==> config.mk <==
export PLATFORM = asap7
export DESIGN_NAME = afifo_rd_burst_packer_flat
export DESIGN_NICKNAME = d
export VERILOG_FILES = /design/src/rtl/afifo_pkg.sv /design/src/rtl/afifo_rd_burst_packer_if.sv /design/src/rtl/afifo_rd_oq.sv /design/src/rtl/afifo_rd_burst_packer.sv /design/src/flat_wrapper.sv
export SDC_FILE = /design/constraint.sdc
export NUM_CORES = 1
export LEC_CHECK = 0
export BUFFER_PORTS_ARGS = -buffer_cell BUFx2_ASAP7_75t_R
export CAP_MARGIN = 20
export CORE_MARGIN = 2
export CORE_UTILIZATION = 55
export CORNER = BC
export DETAILED_ROUTE_END_ITERATION = 12
export PLACE_DENSITY = 0.87
export SYNTH_ARGS = -nofsm -noshare
export SYNTH_HDL_FRONTEND = slang
export SYNTH_SLANG_ARGS = --single-unit
==> constraint.sdc <==
# times in ps, capacitances in fF
create_clock -name rd_clk -period 470 [get_ports rd_clk]
set_clock_uncertainty 15 [all_clocks]
set_input_delay 47 -clock rd_clk [delete_from_list [all_inputs] [get_ports rd_clk]]
set_output_delay 47 -clock rd_clk [all_outputs]
set_load 2 [all_outputs]
==> src/rtl/afifo_pkg.sv <==
// Shared types for the async-FIFO read-side burst packer: FSM states and output queue entry.
package afifo_pkg;

    localparam int DATA_W_DEF = 32;

    typedef enum logic {
        READ  = 1'b0,
        TRAIL = 1'b1
    } burst_state_e;

    typedef struct packed {
        logic                  last;
        logic [DATA_W_DEF-1:0] data;
    } oq_entry_t;

endpackage

==> src/rtl/afifo_rd_burst_packer_if.sv <==
// FIFO read port plus valid/ready output stream of the burst packer.
interface afifo_rd_burst_packer_if
    import afifo_pkg::*;
#(
    parameter int DATA_W = DATA_W_DEF
);
    logic              fifo_empty;
    logic [DATA_W-1:0] data_out;
    logic              rd_en;
    logic              m_valid;
    logic              m_ready;
    logic [DATA_W-1:0] m_data;
    logic              m_last;

    modport master (
        input  fifo_empty, data_out, m_ready,
        output rd_en, m_valid, m_data, m_last
    );

    modport slave (
        output fifo_empty, data_out, m_ready,
        input  rd_en, m_valid, m_data, m_last
    );
endinterface

==> src/rtl/afifo_rd_oq.sv <==
// Small synchronous circular queue with push/pop/count; DEPTH must be a power of 2.
module afifo_rd_oq
    import afifo_pkg::*;
#(
    parameter type entry_t = oq_entry_t,
    parameter int  DEPTH   = 4
) (
    input  logic                     rd_clk,
    input  logic                     reset,
    input  logic                     push,
    input  entry_t                   push_entry,
    input  logic                     pop,
    output entry_t                   head,
    output logic [$clog2(DEPTH):0]   count
);
    localparam int AW = $clog2(DEPTH);

    entry_t         mem [DEPTH];
    logic [AW-1:0]  wr_ptr;
    logic [AW-1:0]  rd_ptr;

    always_ff @(posedge rd_clk) begin
        if (push) begin
            mem[wr_ptr] <= push_entry;
        end
    end

    // Pointers wrap naturally because DEPTH is a power of 2.
    always_ff @(posedge rd_clk) begin
        if (reset) begin
            wr_ptr <= '0;
            rd_ptr <= '0;
            count  <= '0;
        end else begin
            if (push) begin
                wr_ptr <= wr_ptr + AW'(1);
            end
            if (pop) begin
                rd_ptr <= rd_ptr + AW'(1);
            end
            case ({push, pop})
                2'b10:   count <= count + (AW+1)'(1);
                2'b01:   count <= count - (AW+1)'(1);
                default: count <= count;
            endcase
        end
    end

    assign head = mem[rd_ptr];

endmodule

==> src/rtl/afifo_rd_burst_packer.sv <==
// Pops FIFO words into bursts of BURST_LEN beats, each closed by a checksum trailer (m_last=1);
// partial bursts are flushed after FLUSH_TIMEOUT empty cycles.
module afifo_rd_burst_packer
    import afifo_pkg::*;
#(
    parameter int DATA_W        = DATA_W_DEF,
    parameter int BURST_LEN     = 8,
    parameter int FLUSH_TIMEOUT = 64,
    parameter int OQ_DEPTH      = 4
) (
    input  logic                    rd_clk,
    input  logic                    reset,
    afifo_rd_burst_packer_if.master bus,
    output logic [15:0]             burst_count
);
    localparam int CW = $clog2(BURST_LEN + 1);
    localparam int TW = $clog2(FLUSH_TIMEOUT + 1);
    localparam int QW = $clog2(OQ_DEPTH) + 1;

    localparam logic [CW-1:0] BURST_LEN_C = CW'(BURST_LEN);
    localparam logic [TW-1:0] TIMEOUT_C   = TW'(FLUSH_TIMEOUT);
    localparam logic [QW:0]   DEPTH_C     = (QW+1)'(OQ_DEPTH);

    typedef struct packed {
        logic              last;
        logic [DATA_W-1:0] data;
    } oq_ent_t;

    burst_state_e      state;
    burst_state_e      state_nxt;
    logic [CW-1:0]     issued;
    logic [CW-1:0]     rcvd;
    logic [TW-1:0]     empty_timer;
    logic [DATA_W-1:0] sum;
    logic              inflight;
    logic              rd_en_c;
    logic              trail_push;
    logic              oq_push;
    logic              oq_pop;
    logic [QW-1:0]     oq_count;
    logic [QW:0]       occupancy;
    oq_ent_t           oq_wdata;
    oq_ent_t           oq_head;

    afifo_rd_oq #(
        .entry_t (oq_ent_t),
        .DEPTH   (OQ_DEPTH)
    ) u_oq (
        .rd_clk     (rd_clk),
        .reset      (reset),
        .push       (oq_push),
        .push_entry (oq_wdata),
        .pop        (oq_pop),
        .head       (oq_head),
        .count      (oq_count)
    );

    // A read is only issued when a queue slot is free for its returning word.
    always_comb begin
        occupancy  = {1'b0, oq_count} + (QW+1)'(inflight);
        rd_en_c    = !reset && (state == READ) && !bus.fifo_empty &&
                     (issued < BURST_LEN_C) && (occupancy < DEPTH_C);
        trail_push = (state == TRAIL) && !inflight && ({1'b0, oq_count} < DEPTH_C);
        oq_push    = inflight || trail_push;
        oq_wdata   = {trail_push, (trail_push ? sum : bus.data_out)};
        oq_pop     = bus.m_valid && bus.m_ready;

        state_nxt = state;
        unique case (state)
            READ: begin
                if (inflight && (rcvd + CW'(1) == BURST_LEN_C)) begin
                    state_nxt = TRAIL;
                end else if ((rcvd != '0) && !inflight && (empty_timer == TIMEOUT_C)) begin
                    state_nxt = TRAIL;
                end
            end
            TRAIL: begin
                if (trail_push) begin
                    state_nxt = READ;
                end
            end
            default: state_nxt = READ;
        endcase
    end

    always_ff @(posedge rd_clk) begin
        if (reset) begin
            state <= READ;
        end else begin
            state <= state_nxt;
        end
    end

    always_ff @(posedge rd_clk) begin
        if (reset) begin
            issued      <= '0;
            rcvd        <= '0;
            empty_timer <= '0;
            sum         <= '0;
            inflight    <= 1'b0;
            burst_count <= '0;
        end else begin
            inflight <= rd_en_c;
            if (trail_push) begin
                issued      <= '0;
                rcvd        <= '0;
                sum         <= '0;
                burst_count <= burst_count + 16'd1;
            end else begin
                if (rd_en_c) begin
                    issued <= issued + CW'(1);
                end
                if (inflight) begin
                    rcvd <= rcvd + CW'(1);
                    sum  <= sum + bus.data_out;
                end
            end
            if ((state != READ) || !bus.fifo_empty) begin
                empty_timer <= '0;
            end else if (empty_timer != TIMEOUT_C) begin
                empty_timer <= empty_timer + TW'(1);
            end
        end
    end

    // Head is masked when empty so stale queue contents never reach the outputs.
    assign bus.rd_en   = rd_en_c;
    assign bus.m_valid = (oq_count != '0);
    assign bus.m_data  = bus.m_valid ? oq_head.data : '0;
    assign bus.m_last  = bus.m_valid && oq_head.last;

endmodule

==> src/flat_wrapper.sv <==
// flat-port wrapper written by rule: the top's interface ports become plain ports
module afifo_rd_burst_packer_flat import afifo_pkg::*;
#(
    parameter int DATA_W        = DATA_W_DEF,
    parameter int BURST_LEN     = 8,
    parameter int FLUSH_TIMEOUT = 64,
    parameter int OQ_DEPTH      = 4
)
  (rd_clk, reset, burst_count, bus_fifo_empty, bus_data_out, bus_m_ready, bus_rd_en, bus_m_valid, bus_m_data, bus_m_last);
  afifo_rd_burst_packer_if #(.DATA_W(DATA_W)) bus_i ();
  input  logic rd_clk;
  input  logic reset;
  output logic [15:0] burst_count;
  input wire logic [$bits(bus_i.fifo_empty)-1:0] bus_fifo_empty;
  input wire logic [$bits(bus_i.data_out)-1:0] bus_data_out;
  input wire logic [$bits(bus_i.m_ready)-1:0] bus_m_ready;
  output wire logic [$bits(bus_i.rd_en)-1:0] bus_rd_en;
  output wire logic [$bits(bus_i.m_valid)-1:0] bus_m_valid;
  output wire logic [$bits(bus_i.m_data)-1:0] bus_m_data;
  output wire logic [$bits(bus_i.m_last)-1:0] bus_m_last;
  assign bus_i.fifo_empty = bus_fifo_empty;
  assign bus_i.data_out = bus_data_out;
  assign bus_i.m_ready = bus_m_ready;
  assign bus_rd_en = bus_i.rd_en;
  assign bus_m_valid = bus_i.m_valid;
  assign bus_m_data = bus_i.m_data;
  assign bus_m_last = bus_i.m_last;
  afifo_rd_burst_packer #(.DATA_W(DATA_W), .BURST_LEN(BURST_LEN), .FLUSH_TIMEOUT(FLUSH_TIMEOUT), .OQ_DEPTH(OQ_DEPTH)) u_core (.rd_clk(rd_clk), .reset(reset), .bus(bus_i), .burst_count(burst_count));
endmodule
==> flow_metrics.env, run 1 <==
export IMPL_hold_violations=0
export IMPL_ys_flop_type="DFFHQNx1"
export IMPL_layout_drive_gt1_share=0.431
export IMPL_place_congestion=0.618
export IMPL_cts_tree="done"
export IMPL_root_buffer="BUFx4"
export IMPL_power_density_nw_per_um2=12800
export IMPL_area_growth_pct=8.29
export IMPL_syn_area_um2=169
export IMPL_syn_inst=1376
export IMPL_synth_compound_area_frac=0.242
export IMPL_multiInputGateArea_um2=97.5
export IMPL_cp_arrival_ps=327
export IMPL_synth_commonest_cells="NAND2x1 (229), DFFHQNx1 (206), OA21x2 (175)"
export IMPL_grt_pass1_vias=10605
export IMPL_cp_max_fo=34
export IMPL_maxSlewHeadroom=0.390
export IMPL_path_class="reg -> out"
export IMPL_cts_sinks=206
export IMPL_grt_pass1_wl_um=5150
export IMPL_yosysSeqAreaShare=0.354
export IMPL_fin_setup_tns_ps=0
export IMPL_start_util=0.561
export IMPL_grt_start_max_net_pins=67
export IMPL_dieHeight_um=21.6
export IMPL_cts_setup_buffers=0
export IMPL_finalMaxSlewViolations=0
export IMPL_routed_wl_um=3260
export IMPL_grt_usage=0.0826
export IMPL_synthDistinctLibCells=36
export IMPL_fp_row_count=64
export IMPL_remaining_drc_errors=0
export IMPL_portBuffers=86
export IMPL_rsz0062_at_grt="no"
export IMPL_hpwl_um=2240
export IMPL_tightest_slew_ps=195
export IMPL_io_pins=87
export IMPL_clk_latency_ps=72
export IMPL_drt_first_iter_violations=359
export IMPL_die_area_um2=465
export IMPL_yosysWarnings=1
export IMPL_holdCritPathClass="in -> reg"
export IMPL_synth_simple_area_share=0.253
export IMPL_synth_fp_nets=1413
export IMPL_vias=11739
export IMPL_regArea_um2=60.1
export IMPL_final_nets=1484
export IMPL_fmaxAchievable_mhz=2570
export IMPL_cts_buffers=24
export IMPL_die_width_um=21.6
export IMPL_yosys_area_top_type="DFFHQNx1"
export IMPL_routedWlPerCell_um=2.05
export IMPL_ys_top_cells_by_area="DFFHQNx1 (35%), NAND2x1 (12%), OA21x2 (11%)"
export IMPL_fin_crit_sh=0.827
export IMPL_nFillCells=1527
export IMPL_synth_comb_area_leader="simple AND/OR/NAND/NOR gates"
export IMPL_via_per_inst=7.37
export IMPL_ctsHtreeMaxLevel=1
export IMPL_firstDrtPassIters=4
export IMPL_clockBufferDepth=3
export IMPL_core_um2=302
export IMPL_vdd_ir_drop_max_mv=3.41
export IMPL_finalCriticalPeriod_ps=389
export IMPL_avgSynthCellArea_um2=0.123
export IMPL_crit_path_start_kind="register"
export IMPL_setup_viol=0
export IMPL_p_leak_nw=123
export IMPL_ys_async_sr_fraction=0
export IMPL_final_core_util=0.607
export IMPL_end_kind="output port"
export IMPL_synth_adder_area_share=0.0128
export IMPL_antenna_cells=0
export IMPL_crit_required_ps=408
export IMPL_ys_seq_elements=206
export IMPL_status="complete, no violations"
export IMPL_grt_overflow=0
export IMPL_drv_cap=0
export IMPL_synth_xor_area_frac=0.0673
export IMPL_synth_most_common_cell="NAND2x1"
export IMPL_cts_clk_slew_worst_paths_ps=12
export IMPL_synth_top_area_share=0.354
export IMPL_drtAntennaViolNets=0
==> worst max-delay path: stages, from the launching register on <==
cell and delay [ps]:
DFFHQNx1 36, BUFx3 29, INVx1 76, OA211x2 63, OA21x2 17, BUFx2 16
==> stage by stage <==
step	total power [mW]	instances	setup slack, ps	cell area (um2)	hold slack (ps)
CTS	2.35	1587	83.3	183	0.0174
detailed placement	1.78	1524	109	175	29.5
finish	2.34	1593	81.1	184	3.39
global route	2.42	1593	68.6	184	0.0186
floorplan	1.65	1376	131	169	25.6
global placement	1.77	1524	114	175	29.6
==> registers in the layout, summed over array words and instances, names as in the netlist, named ones only <==
name	cells
u_core.rcvd	4
u_core.u_oq.wr_ptr	2
u_core.empty_timer	7
u_core.burst_count	16
u_core.u_oq.count	3
u_core.u_oq.rd_ptr	2
u_core.sum	32
u_core.inflight	1
u_core.u_oq.mem	132
u_core.issued	4
u_core.state	1
==> kinds of logic after synthesis <==
group,count (synthesis)
buffers and inverters,218
adder cells (fa/ha/maj),16
flip-flops,206
XOR/XNOR,71
AO/OA/AOI/OAI,384
AND/OR/NAND/NOR,481
==> where the power goes <==
part / switching (mW) / leakage, nW / internal [mW] / total (mW)
clock network: 0.240 / 5.44 / 0.338 / 0.578
logic: 0.322 / 84.6 / 0.463 / 0.785
registers: 0.110 / 32.5 / 0.871 / 0.981
==> layout make-up <==
cell class,count,area share
multi-input cells,952,0.531
flip-flops and latches,206,0.327
repair buffers,125,0.0527
clock buffers,44,0.0354
inverters,138,0.0330
well taps,128,0.0203
==> routing by layer <==
layer,GRT usage,vias to the layer above,wire (um),part of all wire
M7,0,-,0,0
M6,0,0,0,0
M5,0.0219,0,129,0.040
M4,0.0231,96,332,0.10
M3,0.165,576,1540,0.47
M2,0.191,6326,1260,0.39
M1,-,4741,-,-
==> what timing repair did <==
| action | in CTS | in global routing |
|---|---|---|
| endpoints found under the setup margin | 0 | 0 |
| endpoints found under the hold margin | 26 | 6 |
| gates resized for setup | 0 | 0 |
| hold buffers | 19 | 6 |
==> layout by cell type, fill, tap and decap left out, drive strengths merged, types with 11 or more instances in the layout <==
master    n
NAND2   229
AND2     98
XNOR2    56
OA211    84
AND4     11
MAJ      15
OR3      44
OR2      13
XOR2     15
OAI21    32
AND3     60
DFFHQN  206
NOR2     12
AO21     65
BUF     169
INV     138
OA21    175
AO221    11
==> path summary, 6_finish.rpt <==
path | from | end | slack [ps] | cells after the start
worst max-delay path | register | bus_m_data[31] | 81 | 5
worst min-delay path | bus_data_out[14] | u_core.sum[14] | 3 | 4
worst max register to register | u_core.u_oq.count[2] | u_core.burst_count[15] | 110 | 10
worst min register to register | u_core.issued[3] | u_core.inflight | 30 | 1
No activity file was read; power rests on OpenSTA's default activity.
==> run 2, diff against run 1 <==
==> constraint.sdc (replaced) <==
# times in ps, capacitances in fF
create_clock -name rd_clk -period 390 [get_ports rd_clk]
set_clock_uncertainty 15 [all_clocks]
set_input_delay 39 -clock rd_clk [delete_from_list [all_inputs] [get_ports rd_clk]]
set_output_delay 39 -clock rd_clk [all_outputs]
set_load 2 [all_outputs]
==> run 2 against run 1 <==
  * Clock-buffer cell count shrank 2
  * Clock power rose by 26%
  * First-iteration DRC count increased by 5.3%
  * Worst setup slack got worse by 29 ps
  * Sequential share of layout area decreased by 0.36 points
  * Final area increased by 1.1%
  * Register-to-register slack lost 58 ps
  * Wire length fell by 1.4%
  * Combinational power increased by 21%
  * Largest power group unchanged
==> flow_metrics.env, run 2 (same netlist as run 1, synthesis figures left out) <==
export IMPL_status="complete, no violations"
export IMPL_cts_setup_buffers=0
export IMPL_vias=11853
export IMPL_hold_violations=0
export IMPL_portBuffers=86
export IMPL_root_buffer="BUFx4"
export IMPL_holdCritPathClass="in -> reg"
export IMPL_final_nets=1506
export IMPL_largest_register_ffs=132
export IMPL_finalCriticalPeriod_ps=338
export IMPL_die_width_um=21.6
export IMPL_maxSlewHeadroom=0.518
export IMPL_fin_crit_sh=0.866
export IMPL_cp_slowest_cell="OR5x1"
export IMPL_path_class="reg -> reg"
export IMPL_core_um2=302
export IMPL_drv_cap=0
export IMPL_die_area_um2=465
export IMPL_final_common_cell="NAND2x1"
export IMPL_crit_required_ps=441
export IMPL_top_register="u_core.u_oq.mem"
export IMPL_path_common_cell="OR4x1"
export IMPL_grt_start_max_net_pins=57
export IMPL_clockBufferDepth=3
export IMPL_fmaxAchievable_mhz=2960
export IMPL_cp_slowest_stage_delay_ps=44
export IMPL_placed_cells=1528
export IMPL_hpwl_um=2270
export IMPL_cp_top_family="simple AND/OR/NAND/NOR gates"
export IMPL_io_pins=87
export IMPL_clk_latency_ps=71
export IMPL_fp_row_count=64
export IMPL_remaining_drc_errors=0
export IMPL_critical_path_cell_chain="INVx2 > OR5x1 > OR4x1 > OR4x1 > OR4x1 > OR2x2 > OR3x1 > OR2x2 > XNOR2x1 > AND2x4"
export IMPL_nFillCells=1508
export IMPL_postPlaceCellArea_um2=176
export IMPL_fin_setup_tns_ps=0
export IMPL_timing_final_ws_setup_ps=52.1
export IMPL_grt_overflow=0
export IMPL_layout_drive_gt1_share=0.439
export IMPL_p_leak_nw=125
export IMPL_power_mw=2.85
export IMPL_cts_buffers=24
export IMPL_final_cell_area_um2=186
export IMPL_reg_top3="u_core.u_oq.mem: 132 flops, u_core.sum: 32 flops, u_core.burst_count: 16 flops"
export IMPL_drtAntennaViolNets=0
export IMPL_hold_ws_ps=2.96
export IMPL_start_util=0.561
export IMPL_pre_cts_ws_ps=51.2
export IMPL_grt_pass1_wl_um=5130
export IMPL_crit_path_start_kind="register"
export IMPL_rsz0062_at_grt="no"
export IMPL_routedWlPerCell_um=1.99
export IMPL_firstDrtPassIters=4
export IMPL_setup_viol=0
export IMPL_antenna_cells=0
export IMPL_cts_clk_slew_worst_paths_ps=12
export IMPL_cp_arrival_ps=389
export IMPL_tightest_slew_ps=154
export IMPL_layout_common_cells="NAND2x1 (229), DFFHQNx1 (205), OA21x2 (175)"
export IMPL_cp_max_fo=6
export IMPL_finalMaxSlewViolations=0
export IMPL_vdd_ir_drop_max_mv=3.73
export IMPL_power_density_nw_per_um2=15400
export IMPL_fin_cells=1614
export IMPL_via_per_inst=7.34
export IMPL_cp_buffers_inverters=1
export IMPL_grt_usage=0.0815
export IMPL_ctsHtreeMaxLevel=1
export IMPL_routed_wl_um=3220
export IMPL_dieHeight_um=21.6
export IMPL_reg2reg_slack_ps=52
export IMPL_grt_pass1_vias=10740
export IMPL_drt_first_iter_violations=378
export IMPL_cts_tree="done"
export IMPL_final_core_util=0.614
export IMPL_place_congestion=0.588
export IMPL_end_kind="register"
export IMPL_area_growth_pct=9.50
export IMPL_cts_sinks=206
## run 2: changes by cell type in the layout (fill, tap and decap cells not counted)
cell | previous run | this run
BUFx4f | 11 | 5
BUFx2 | 116 | 138
BUFx12 | 3 | 0
INVx3 | 0 | 1
BUFx24 | 0 | 3
BUFx3 | 8 | 10
BUFx6f | 6 | 8
## run 2: metal layers
layer  up-vias  wire length [um]  track usage
M5           0               101       0.0161
M6           0                 0            0
M4          99               315       0.0178
M7           -                 0            0
M3         568              1530        0.166
M1        4782                 -            -
M2        6404              1270        0.194
## run 2: worst paths after layout
path                            cells past startpoint                  from                endpoint
worst min register to register                      1      u_core.issued[3]         u_core.inflight
worst max-delay path                               10  u_core.u_oq.count[2]  u_core.burst_count[15]
worst max register to register                     10  u_core.u_oq.count[2]  u_core.burst_count[15]
worst min-delay path                                5           bus_m_ready    u_core.u_oq.count[2]
## run 2: repair_timing
item	4_1_cts	5_1_grt
endpoints found under the hold margin	162	0
hold buffers	43	0
resized for setup	0	0
setup endpoints to repair	0	0
## run 2: power by group
part	internal [mW]	switching, mW
clock network	0.436	0.292
registers	1.05	0.131
logic	0.558	0.389
total	2.04	0.811
## run 2: layout make-up
cell class,count,area [um2],share of cell area
clock buffer,42,6.71,0.0361
sequential,206,60.1,0.324
timing repair buffer,147,11.4,0.0617
inverter,138,6.05,0.0326
tap,128,3.73,0.0201
multi-input combinational,952,97.5,0.525
clock inverter,1,0.0729,0.000393
## run 2: worst reg2reg max path: cells and delay by family, from the launching register on
kind,cells,stage delay (ps)
flip-flops,1,42
AND/OR/NAND/NOR,8,252
buffers and inverters,1,8
XOR/XNOR,1,16
==> run 3, diff against run 2 <==
--- a/config.mk
+++ b/config.mk
@@ -14,4 +14,6 @@
 export PLACE_DENSITY = 0.87
 export SYNTH_ARGS = -nofsm -noshare
 export SYNTH_HDL_FRONTEND = slang
+export SYNTH_HIERARCHICAL = 1
+export SYNTH_MINIMUM_KEEP_SIZE = 0
 export SYNTH_SLANG_ARGS = --single-unit
==> run 3 against run 2 <==
  * Non-clock buffer count fell by 10
  * Area after synthesis rose by 8.9%
  * First-iteration DRC count fell by 7.1%
  * Final area rose by 5.8%
  * Worst setup slack got worse by 20 ps
  * Final cell count rose by 9.0%
  * Die area rose by 7.2%
  * Clock power fell by 7.6%
  * Critical path type is now reg -> out
  * Critical endpoint is now bus_m_last
  * Largest cell class unchanged
  * Highest routed layer is now M6
==> flow_metrics.env, run 3 <==
export IMPL_reg_top3="u_core/u_oq/mem: 132 flops, u_core/sum: 32 flops, u_core/burst_count: 16 flops"
export IMPL_rsz0062_at_grt="no"
export IMPL_finalCriticalPeriod_ps=358
export IMPL_hold_violations=0
export IMPL_via_per_inst=7.39
export IMPL_fmaxAchievable_mhz=2790
export IMPL_grt_pass1_wl_um=5660
export IMPL_nFillCells=1656
export IMPL_use_m4=0.0201
export IMPL_largest_register_ffs=132
export IMPL_vdd_ir_drop_max_mv=4.89
export IMPL_tightest_slew_ps=199
export IMPL_yosysSeqAreaShare=0.326
export IMPL_antenna_cells=0
export IMPL_rr_endpoint="u_core/u_oq/mem[3][12]"
export IMPL_end_kind="output port"
export IMPL_wl_m4_um=386
export IMPL_root_buffer="BUFx4"
export IMPL_hp_start="bus_data_out[17]"
export IMPL_avgSynthCellArea_um2=0.120
export IMPL_drv_cap=0
export IMPL_status="complete, no violations"
export IMPL_timing_final_ws_setup_ps=32.2
export IMPL_p_leak_nw=129
export IMPL_cts_clk_slew_worst_paths_ps=12
export IMPL_hpwl_um=2570
export IMPL_grt_busiest_layer="M2"
export IMPL_use_m2=0.196
export IMPL_wl_m3_um=1710
export IMPL_synth_top_area_share=0.326
export IMPL_postPlaceCellArea_um2=187
export IMPL_ys_flop_type="DFFHQNx1"
export IMPL_reg2reg_from="u_core/u_oq/count[2]"
export IMPL_synth_commonest_cells="AO21x1 (235), NOR2x1 (211), DFFHQNx1 (206)"
export IMPL_path_class="reg -> out"
export IMPL_die_area_um2=498
export IMPL_ys_async_sr_fraction=0
export IMPL_core_um2=330
export IMPL_holdCritPathClass="in -> reg"
export IMPL_clk_latency_ps=72
export IMPL_grt_pass1_vias=11729
export IMPL_grt_usage=0.0828
export IMPL_cts_setup_buffers=0
export IMPL_place_congestion=0.631
export IMPL_vias=12999
export IMPL_start_util=0.559
export IMPL_power_mw=3.36
export IMPL_fin_setup_tns_ps=0
export IMPL_crit_required_ps=336
export IMPL_ys_seq_elements=206
export IMPL_drt_first_iter_violations=351
export IMPL_final_core_util=0.595
export IMPL_portBuffers=86
export IMPL_die_width_um=22.3
export IMPL_ctsHtreeMaxLevel=1
export IMPL_layout_drive_gt1_share=0.311
export IMPL_reg2reg_slack_ps=78
export IMPL_whs_endpoint="u_core/u_oq/mem[3][17]"
export IMPL_maxSlewHeadroom=0.377
export IMPL_multiInputGateArea_um2=109
export IMPL_synth_fp_nets=1573
export IMPL_final_common_cell="AO21x1"
export IMPL_cts_sinks=206
export IMPL_area_growth_pct=6.44
export IMPL_cts_repair_resized=0
export IMPL_grt_overflow=0
export IMPL_cp_max_fo=48
export IMPL_ys_top_cells_by_area="DFFHQNx1 (33%), AO21x1 (11%), NOR2x1 (10%)"
export IMPL_io_pins=87
export IMPL_routedWlPerCell_um=2.04
export IMPL_dieHeight_um=22.3
export IMPL_final_nets=1648
export IMPL_hold_depth=3
export IMPL_power_density_nw_per_um2=17100
export IMPL_synthDistinctLibCells=43
export IMPL_routed_wl_um=3590
export IMPL_finalMaxSlewViolations=0
export IMPL_synth_most_common_cell="AO21x1"
export IMPL_cp_arrival_ps=304
export IMPL_fin_crit_sh=0.918
export IMPL_crit_path_start_kind="register"
export IMPL_remaining_drc_errors=0
export IMPL_drtAntennaViolNets=0
export IMPL_cts_buffers=24
export IMPL_grt_start_max_net_pins=68
export IMPL_layout_common_cells="AO21x1 (235), NOR2x1 (211), DFFHQNx1 (204)"
export IMPL_cts_tree="done"
export IMPL_use_m3=0.169
export IMPL_yosysWarnings=34
export IMPL_m2_length_um=1400
export IMPL_fp_row_count=67
export IMPL_regArea_um2=60.1
export IMPL_setup_viol=0
export IMPL_rr_worst_depth=6
export IMPL_top_register="u_core/u_oq/mem"
export IMPL_syn_inst=1536
export IMPL_firstDrtPassIters=4
export IMPL_pre_cts_ws_ps=93.5
export IMPL_yosys_area_top_type="DFFHQNx1"
export IMPL_syn_area_um2=184
export IMPL_clockBufferDepth=3
export IMPL_final_cell_area_um2=196
-- run 3: cell count changes after synthesis, moves of 27 or more --
cell,before,now
BUFx2,78,49
OA21x2,175,33
BUFx3,0,27
NAND2x1,229,80
AO21x1,65,235
NOR2x1,12,211
-- run 3: layout make-up --
| cell class | instances | share of cell area |
|---|---|---|
| Clock buffer | 39 | 0.0301 |
| Sequential cell | 206 | 0.306 |
| Tap cell | 134 | 0.0199 |
| Clock inverter | 2 | 0.000965 |
| Inverter | 158 | 0.0354 |
| Timing Repair Buffer | 137 | 0.0525 |
| Multi-Input combinational cell | 1084 | 0.555 |
-- run 3: logic make-up (layout without fill, tap and decap cells) --
group,Yosys count,after routing,synth area share
and+or+nand+nor,572,572,0.281
adders and majority gates,13,13,0.00964
DFF,206,206,0.326
buffers and inverters,246,336,0.0838
xor gates and xnor gates,62,62,0.0540
AOI/OAI and AO/OA,437,437,0.246
-- run 3: worst max-delay path by stage --
| stage | start | end | slack (ps) |
|---|---|---|---|
| after detailed placement | u_core/burst_count[4] | u_core/burst_count[15] | 94 |
| after floorplan | u_core/burst_count[4] | u_core/burst_count[15] | 100 |
| after global placement | u_core/burst_count[4] | u_core/burst_count[15] | 96 |
| after global routing | register | bus_m_last | 21 |
| after CTS | register | bus_m_last | 33 |
| final | register | bus_m_last | 32 |
-- run 3: critical path, stage by stage, from the launching register on --
cell and delay, ps:
DFFHQNx3 83, BUFx6f 45, OA211x2 34, AO21x1 18, AND2x2 15, BUFx2 16
-- run 3: power breakdown --
part           internal (mW)  total (mW)  switching [mW]
combinational          0.712        1.31           0.600
sequential              1.18        1.38           0.196
clock                  0.381       0.672           0.291
total                   2.28        3.36            1.09
-- run 3: repair_timing --
action / 4_1_cts / 5_1_grt
setup endpoints to repair: 0 / 0
hold buffers: 41 / 0
endpoints found under the hold margin: 125 / 0
-- run 3: routing by layer --
layer / part of all wire / vias up
M7: 0 / -
M3: 0.48 / 767
M5: 0.024 / 2
M4: 0.11 / 89
M6: 0.00056 / 0
M2: 0.39 / 6851
M1: - / 5290
-- run 3: metrics by stage --
stage	std cells	hold WS, ps
final	1760	4.71
after global routing	1760	1.44
after CTS	1760	0.636
after detailed placement	1678	21.6
after global placement	1678	21.5
after floorplan	1536	18.7
